--- config.mk ---
export PLATFORM = asap7
export DESIGN_NAME = calc_seq_ctrl
export DESIGN_NICKNAME = d
export VERILOG_FILES = /design/src/rtl/calc_pkg.sv /design/src/rtl/bcd2bin_8bit.sv /design/src/rtl/calc_seq_ctrl.sv
export SDC_FILE = /design/constraint.sdc
export NUM_CORES = 1
export LEC_CHECK = 0
export BUFFER_PORTS_ARGS = -buffer_cell BUFx3_ASAP7_75t_R
export CAP_MARGIN = 20
export CELL_PAD_IN_SITES_DETAIL_PLACEMENT = 1
export CELL_PAD_IN_SITES_GLOBAL_PLACEMENT = 1
export CORE_ASPECT_RATIO = 1.4
export CORE_MARGIN = 1
export CORE_UTILIZATION = 45
export CORNER = TC
export CTS_BUF_LIST = BUFx8_ASAP7_75t_R
export DETAILED_ROUTE_END_ITERATION = 7
export PLACE_DENSITY_LB_ADDON = 0.05
export SLEW_MARGIN = 10
export SYNTH_ARGS = -nofsm -noshare
export SYNTH_HDL_FRONTEND = slang
export SYNTH_HIERARCHICAL = 1
export SYNTH_MINIMUM_KEEP_SIZE = 0
export SYNTH_SLANG_ARGS = --single-unit
export TNS_END_PERCENT = 5
--- constraint.sdc ---
# times in ps, capacitances in fF
create_clock -name clk -period 820 [get_ports clk]
set_input_delay 82 -clock clk [delete_from_list [all_inputs] [get_ports clk]]
set_output_delay 82 -clock clk [all_outputs]
set_load 1 [all_outputs]
--- src/rtl/calc_pkg.sv ---
// Shared types and codes for the calculator sequencer: FSM states, key and ALU op encodings.
package calc_pkg;

    typedef enum logic [2:0] {
        ST_ENTER_A = 3'd0,
        ST_ENTER_B = 3'd1,
        ST_EXEC    = 3'd2,
        ST_SHOW    = 3'd3,
        ST_ERROR   = 3'd4
    } state_e;

    localparam logic [1:0] KEY_DIGIT = 2'b00;
    localparam logic [1:0] KEY_OP    = 2'b01;
    localparam logic [1:0] KEY_EQ    = 2'b10;
    localparam logic [1:0] KEY_CLR   = 2'b11;

    localparam logic [1:0] OP_ADD = 2'b00;
    localparam logic [1:0] OP_SUB = 2'b01;
    localparam logic [1:0] OP_MUL = 2'b10;
    localparam logic [1:0] OP_DIV = 2'b11;

    localparam logic [15:0] ERR_WORD = 16'hFFFF;

    function automatic logic is_bcd_digit(input logic [3:0] v);
        return (v <= 4'd9);
    endfunction

endpackage

--- src/rtl/bcd2bin_8bit.sv ---
// Combinational two-digit BCD to binary converter (00-99 -> 0-99).
module bcd2bin_8bit (
    input  logic [7:0] bcd_i,
    output logic [6:0] bin_o
);
    logic [6:0] tens;

    // tens digit * 10 built as *8 + *2
    assign tens  = ({3'b000, bcd_i[7:4]} << 3) + ({3'b000, bcd_i[7:4]} << 1);
    assign bin_o = tens + {3'b000, bcd_i[3:0]};

endmodule

--- src/rtl/calc_seq_ctrl.sv ---
// Calculator key sequencer driving an external 8-bit ALU and latching its result for display.
// Optional operator chaining from the SHOW state is enabled by defining CALC_CHAIN_EN.
module calc_seq_ctrl
    import calc_pkg::*;
(
    input  logic        clk,
    input  logic        rst_n,
    input  logic        key_valid,
    input  logic [1:0]  key_type,
    input  logic [3:0]  key_val,
    output logic [7:0]  alu_a,
    output logic [7:0]  alu_b,
    output logic [1:0]  alu_op,
    input  logic [15:0] alu_result,
    input  logic        alu_status,
    output logic [15:0] disp_value,
    output logic        disp_err,
    output logic        busy,
    output logic        done,
    output logic [2:0]  dbg_state_o
);
    // Keys are single-cycle strobes with no back-pressure: a key seen while busy is lost.
    state_e      state_q;
    logic        exec_ph_q;
    logic [7:0]  a_q, b_q;
    logic [1:0]  op_q;
    logic [7:0]  alu_a_q, alu_b_q;
    logic [1:0]  alu_op_q;
    logic [15:0] disp_value_q;
    logic        disp_err_q;
    logic        done_q;
    logic [6:0]  a_bin, b_bin;
    logic        digit_ok, op_key, eq_key, clr_key, op_is_muldiv;

    bcd2bin_8bit u_a_conv (.bcd_i(a_q), .bin_o(a_bin));
    bcd2bin_8bit u_b_conv (.bcd_i(b_q), .bin_o(b_bin));

    assign digit_ok     = key_valid && (key_type == KEY_DIGIT) && is_bcd_digit(key_val);
    assign op_key       = key_valid && (key_type == KEY_OP);
    assign eq_key       = key_valid && (key_type == KEY_EQ);
    assign clr_key      = key_valid && (key_type == KEY_CLR);
    assign op_is_muldiv = op_q[1];

    always_ff @(posedge clk) begin
        if (!rst_n) begin
            state_q      <= ST_ENTER_A;
            exec_ph_q    <= 1'b0;
            a_q          <= '0;
            b_q          <= '0;
            op_q         <= OP_ADD;
            alu_a_q      <= '0;
            alu_b_q      <= '0;
            alu_op_q     <= OP_ADD;
            disp_value_q <= '0;
            disp_err_q   <= 1'b0;
            done_q       <= 1'b0;
        end else begin
            done_q <= 1'b0;
            if (clr_key && state_q != ST_EXEC) begin
                state_q      <= ST_ENTER_A;
                a_q          <= '0;
                b_q          <= '0;
                op_q         <= OP_ADD;
                disp_value_q <= '0;
                disp_err_q   <= 1'b0;
            end else begin
                case (state_q)
                    ST_ENTER_A: begin
                        if (digit_ok) begin
                            a_q          <= {a_q[3:0], key_val};
                            disp_value_q <= {8'h00, a_q[3:0], key_val};
                        end else if (op_key) begin
                            op_q         <= key_val[1:0];
                            b_q          <= '0;
                            disp_value_q <= '0;
                            state_q      <= ST_ENTER_B;
                        end
                    end
                    ST_ENTER_B: begin
                        if (digit_ok) begin
                            b_q          <= {b_q[3:0], key_val};
                            disp_value_q <= {8'h00, b_q[3:0], key_val};
                        end else if (op_key) begin
                            op_q <= key_val[1:0];
                        end else if (eq_key) begin
                            exec_ph_q <= 1'b0;
                            state_q   <= ST_EXEC;
                        end
                    end
                    ST_EXEC: begin
                        if (!exec_ph_q) begin
                            // add/sub work on BCD digits, mul/div on true binary magnitudes
                            alu_a_q   <= op_is_muldiv ? {1'b0, a_bin} : a_q;
                            alu_b_q   <= op_is_muldiv ? {1'b0, b_bin} : b_q;
                            alu_op_q  <= op_q;
                            exec_ph_q <= 1'b1;
                        end else begin
                            exec_ph_q <= 1'b0;
                            done_q    <= 1'b1;
                            if (op_is_muldiv && alu_status) begin
                                disp_value_q <= ERR_WORD;
                                disp_err_q   <= 1'b1;
                                state_q      <= ST_ERROR;
                            end else begin
                                disp_value_q <= alu_result;
                                disp_err_q   <= alu_status;
                                state_q      <= ST_SHOW;
                            end
                        end
                    end
                    ST_SHOW: begin
                        if (digit_ok) begin
                            a_q          <= {4'h0, key_val};
                            disp_value_q <= {12'h000, key_val};
                            disp_err_q   <= 1'b0;
                            state_q      <= ST_ENTER_A;
                        end
`ifdef CALC_CHAIN_EN
                        else if (op_key && !disp_err_q && !op_is_muldiv) begin
                            a_q          <= disp_value_q[7:0];
                            op_q         <= key_val[1:0];
                            b_q          <= '0;
                            disp_value_q <= '0;
                            state_q      <= ST_ENTER_B;
                        end
`endif
                    end
                    ST_ERROR: begin
                    end
                    default: state_q <= ST_ENTER_A;
                endcase
            end
        end
    end

    assign alu_a       = alu_a_q;
    assign alu_b       = alu_b_q;
    assign alu_op      = alu_op_q;
    assign disp_value  = disp_value_q;
    assign disp_err    = disp_err_q;
    assign done        = done_q;
    assign busy        = (state_q == ST_EXEC);
    assign dbg_state_o = state_q;

endmodule

==> run summary <==
Leakage power total -> 60.9 nW
CP startpoint kind -> register
Slowest stage delay, CP -> 109 ps
Max cap viols -> 0
Slew HR -> 0.171
Data arrival, critical path -> 451 ps
Post-Syn Instances -> 418
Reg2reg start -> a_q[6]
H-tree levels -> 3
Number of synthesized register bits -> 58
Root Driver -> BUFx8
Setup TNS -> 0 ps
Hold slack -> 66.9 ps
Drt wl/cell -> 1.76 µm
Outcome -> finished clean
Logic gate share of total power -> 0.119
IO Pins -> 66
WHS Endpoint -> exec_ph_q
Yosys warning count -> 34
DP HPWL -> 755 µm
Fmax -> 2.44 GHz
Worst skew pair latency -> 52 ps
GPL Wtd Cong -> 0.524
# hold bufs at CTS -> 0
Worst Hold Launch -> rst_n
Area Growth Syn to Fin -> 15.7%
Worst min path class -> in2reg
Cell mode on critical path -> INVx1
Ratio of cells with drive above 1 in the final layout -> 0.433
CTS tree -> done
Antenna cell count -> 0
Worst VDD drop -> 0.968 mV
RSZ-0062 raised after global routing -> no
Dpl ws -> 406 ps
R2R Setup Slk -> 410 ps
CP cell instances -> INVx1, INVx1, FAx1, NAND2x1, INVx1, FAx1, XNOR2x2, XNOR2x2, AO21x1, OA211x2
Post-synthesis adder-cell area fraction -> 0.0274
Slowest cell on the critical path -> FAx1
Largest family of logic cells by synthesized area -> simple AND/OR/NAND/NOR gates
Routed wire length -> 989 µm
# DRC -> 0
Largest net degree at the start of global routing -> 39
Cell Int Power -> 0.137 mW
Largest cells by area after synthesis -> DFFHQNx1 (34%), OA211x2 (9.9%), NAND2x1 (7.9%), INVx1 (6.6%), AND2x2 (6.4%)
Worst slew pin tran -> 265 ps
Cell area after layout -> 57.3 µm²
Tmin final -> 410 ps
Post-route ant nets -> 0
Die area -> 157 µm²
Post-CTS setup buffer count -> 0
Final hold violations -> 0
Top-area cell type share of the netlist area -> 0.341
Cts repair resizes -> 0
First-pass GRT wire length -> 1600 µm
CP top delay family -> adder cells
Worst-case clock skew -> 3.13 ps
Clock sink count -> 58
Req. time, crit path -> 861 ps
DRT Pass-1 Iters -> 4
Sw frac -> 0.242
Post-DP Area -> 55.4 µm²
Max Transition Viols Final -> 0
Setup CP Type -> reg2reg
Clk buf depth -> 2
Total congestion overflow -> 0
Vias in the first global route -> 3533
Die X -> 10.9 µm
CTS Buf Count -> 9
Final setup fails -> 0
Pwr per Cell Area -> 3160 mW/mm²
# fillers -> 819
Post-DR vias/cell -> 6.21
Hold Path Stages -> 2
Simple-Gate Fraction of Synth Area -> 0.242
Buf/Inv on CP -> 3
Post-synthesis xor/xnor area fraction -> 0.0359
Nets -> 499
DR iter-0 viols -> 72
Clock transition at path regs -> 14 ps
Crit. End Element -> register
Post-Syn Area -> 49.6 µm²
Die Span Y -> 14.4 µm
Final WS setup -> 410 ps
Synth Area per Inst -> 0.119 µm²
Worst-case reg-to-reg path depth -> 10
Synth cell types -> 35
Post-synthesis compound-gate area fraction -> 0.231
Row count -> 45
Post-synth net total -> 450
Switching pwr -> 0.0438 mW
Sequential area share after synthesis -> 0.341
Yosys top cell by area -> DFFHQNx1
Initial Util -> 0.463
Critical R2R Capture -> alu_a[5]
Gr usage total -> 0.0786
Tcrit/Tclk final -> 0.500
Quantity of I/O buffers inserted on ports -> 65
Core area -> 107 µm²
Clock share of power -> 0.386
Vias -> 3485
Sequential power share -> 0.495
Worst Path Max Fanout -> 8
Yosys cell counts (all sizes together):
cell / instances
AO22: 1
AOI221: 1
OA211: 42
AO32: 5
XNOR2: 5
OA21: 26
BUF: 28
NOR2: 8
INV: 78
NAND2: 45
OR4: 7
AND4: 3
OR3: 10
AND2: 37
FA: 6
MAJ: 1
OA31: 2
OAI22: 5
DFFHQN: 58
OAI21: 2
AO21: 18
AND3: 22
AND5: 1
XOR2: 6
OR2: 1
power groups by stage:
stage	logic [mW]	clock network, mW	registers [mW]
2_1_floorplan	0.0158	0	0.0915
3_3_place_gp	0.0217	0	0.0921
3_5_place_dp	0.0218	0	0.0921
4_1_cts	0.0219	0.0708	0.0897
5_1_grt	0.0228	0.0735	0.0897
6_report	0.0216	0.0700	0.0897
how the worst max path moves through the flow:
stage / from / end / slack, ps / cells after the start
2_1_floorplan: a_q[6] / alu_a[5] / 434 / 10
3_3_place_gp: a_q[6] / alu_a[5] / 417 / 10
3_5_place_dp: a_q[6] / alu_a[5] / 406 / 10
4_1_cts: a_q[6] / alu_a[5] / 411 / 10
5_1_grt: a_q[6] / alu_a[5] / 396 / 10
6_report: a_q[6] / alu_a[5] / 410 / 10
metal layers:
| metal | wire (µm) | track usage | vias up |
|---|---|---|---|
| M7 | 0 | 0 | - |
| M6 | 0 | 0 | 0 |
| M5 | 20 | 0.0216 | 0 |
| M4 | 73 | 0.0356 | 26 |
| M3 | 504 | 0.167 | 151 |
| M2 | 390 | 0.156 | 1853 |
| M1 | - | - | 1455 |
worst reg2reg max path: stages, from the launching register on:
cell and delay, ps:
DFFHQNx1 48, INVx1 32, INVx1 21, FAx1 109, NAND2x1 33, INVx1 18, FAx1 25, XNOR2x2 43
XNOR2x2 28, AO21x1 17, OA211x2 25
sequential cells by signal, indices dropped and copies added (netlist names):
| register | flops |
|---|---|
| a_q | 8 |
| alu_a | 8 |
| alu_b | 8 |
| alu_op | 2 |
| b_q | 8 |
| dbg_state_o | 3 |
| disp_err | 1 |
| disp_value | 16 |
| done | 1 |
| exec_ph_q | 1 |
| op_q | 2 |
layout by cell type (no fill, tap or decap), drive strengths merged:
cell and n:
BUF 75, OA211 42, AND5 1, AND2 37, INV 84, XNOR2 5, OR2 1, AO22 1
OA31 2, OA21 26, OAI21 2, AOI221 1, OAI22 5, AND3 22, AO32 5, NAND2 45
OR3 10, FA 6, DFFHQN 58, MAJ 1, AND4 3, NOR2 8, XOR2 6, AO21 18
OR4 7
cell families after synthesis:
logic type | Yosys count
XOR/XNOR | 11
AND/OR/NAND/NOR | 134
adder cells (fa/ha/maj) | 7
AO/OA/AOI/OAI | 102
flip-flops | 58
buffers and inverters | 106
area by class of cell:
type                            instances  area, µm²  share of cell area
Timing Repair Buffer                   66       5.77               0.101
Sequential cell                        58       16.9               0.295
Inverter                               78       3.54              0.0618
Tap cell                               90       2.62              0.0458
Clock buffer                            9       1.57              0.0275
Multi-Input combinational cell        254       26.6               0.464
Clock inverter                          6      0.321             0.00560
stage by stage:
step           instances   util  total power, mW
2_1_floorplan        418      -            0.107
3_3_place_gp         546  0.518            0.114
3_5_place_dp         546  0.518            0.114
4_1_cts              561  0.536            0.182
5_1_grt              561  0.536            0.186
6_report             561  0.536            0.181
Note: power is estimated with default switching activity, not from simulation.
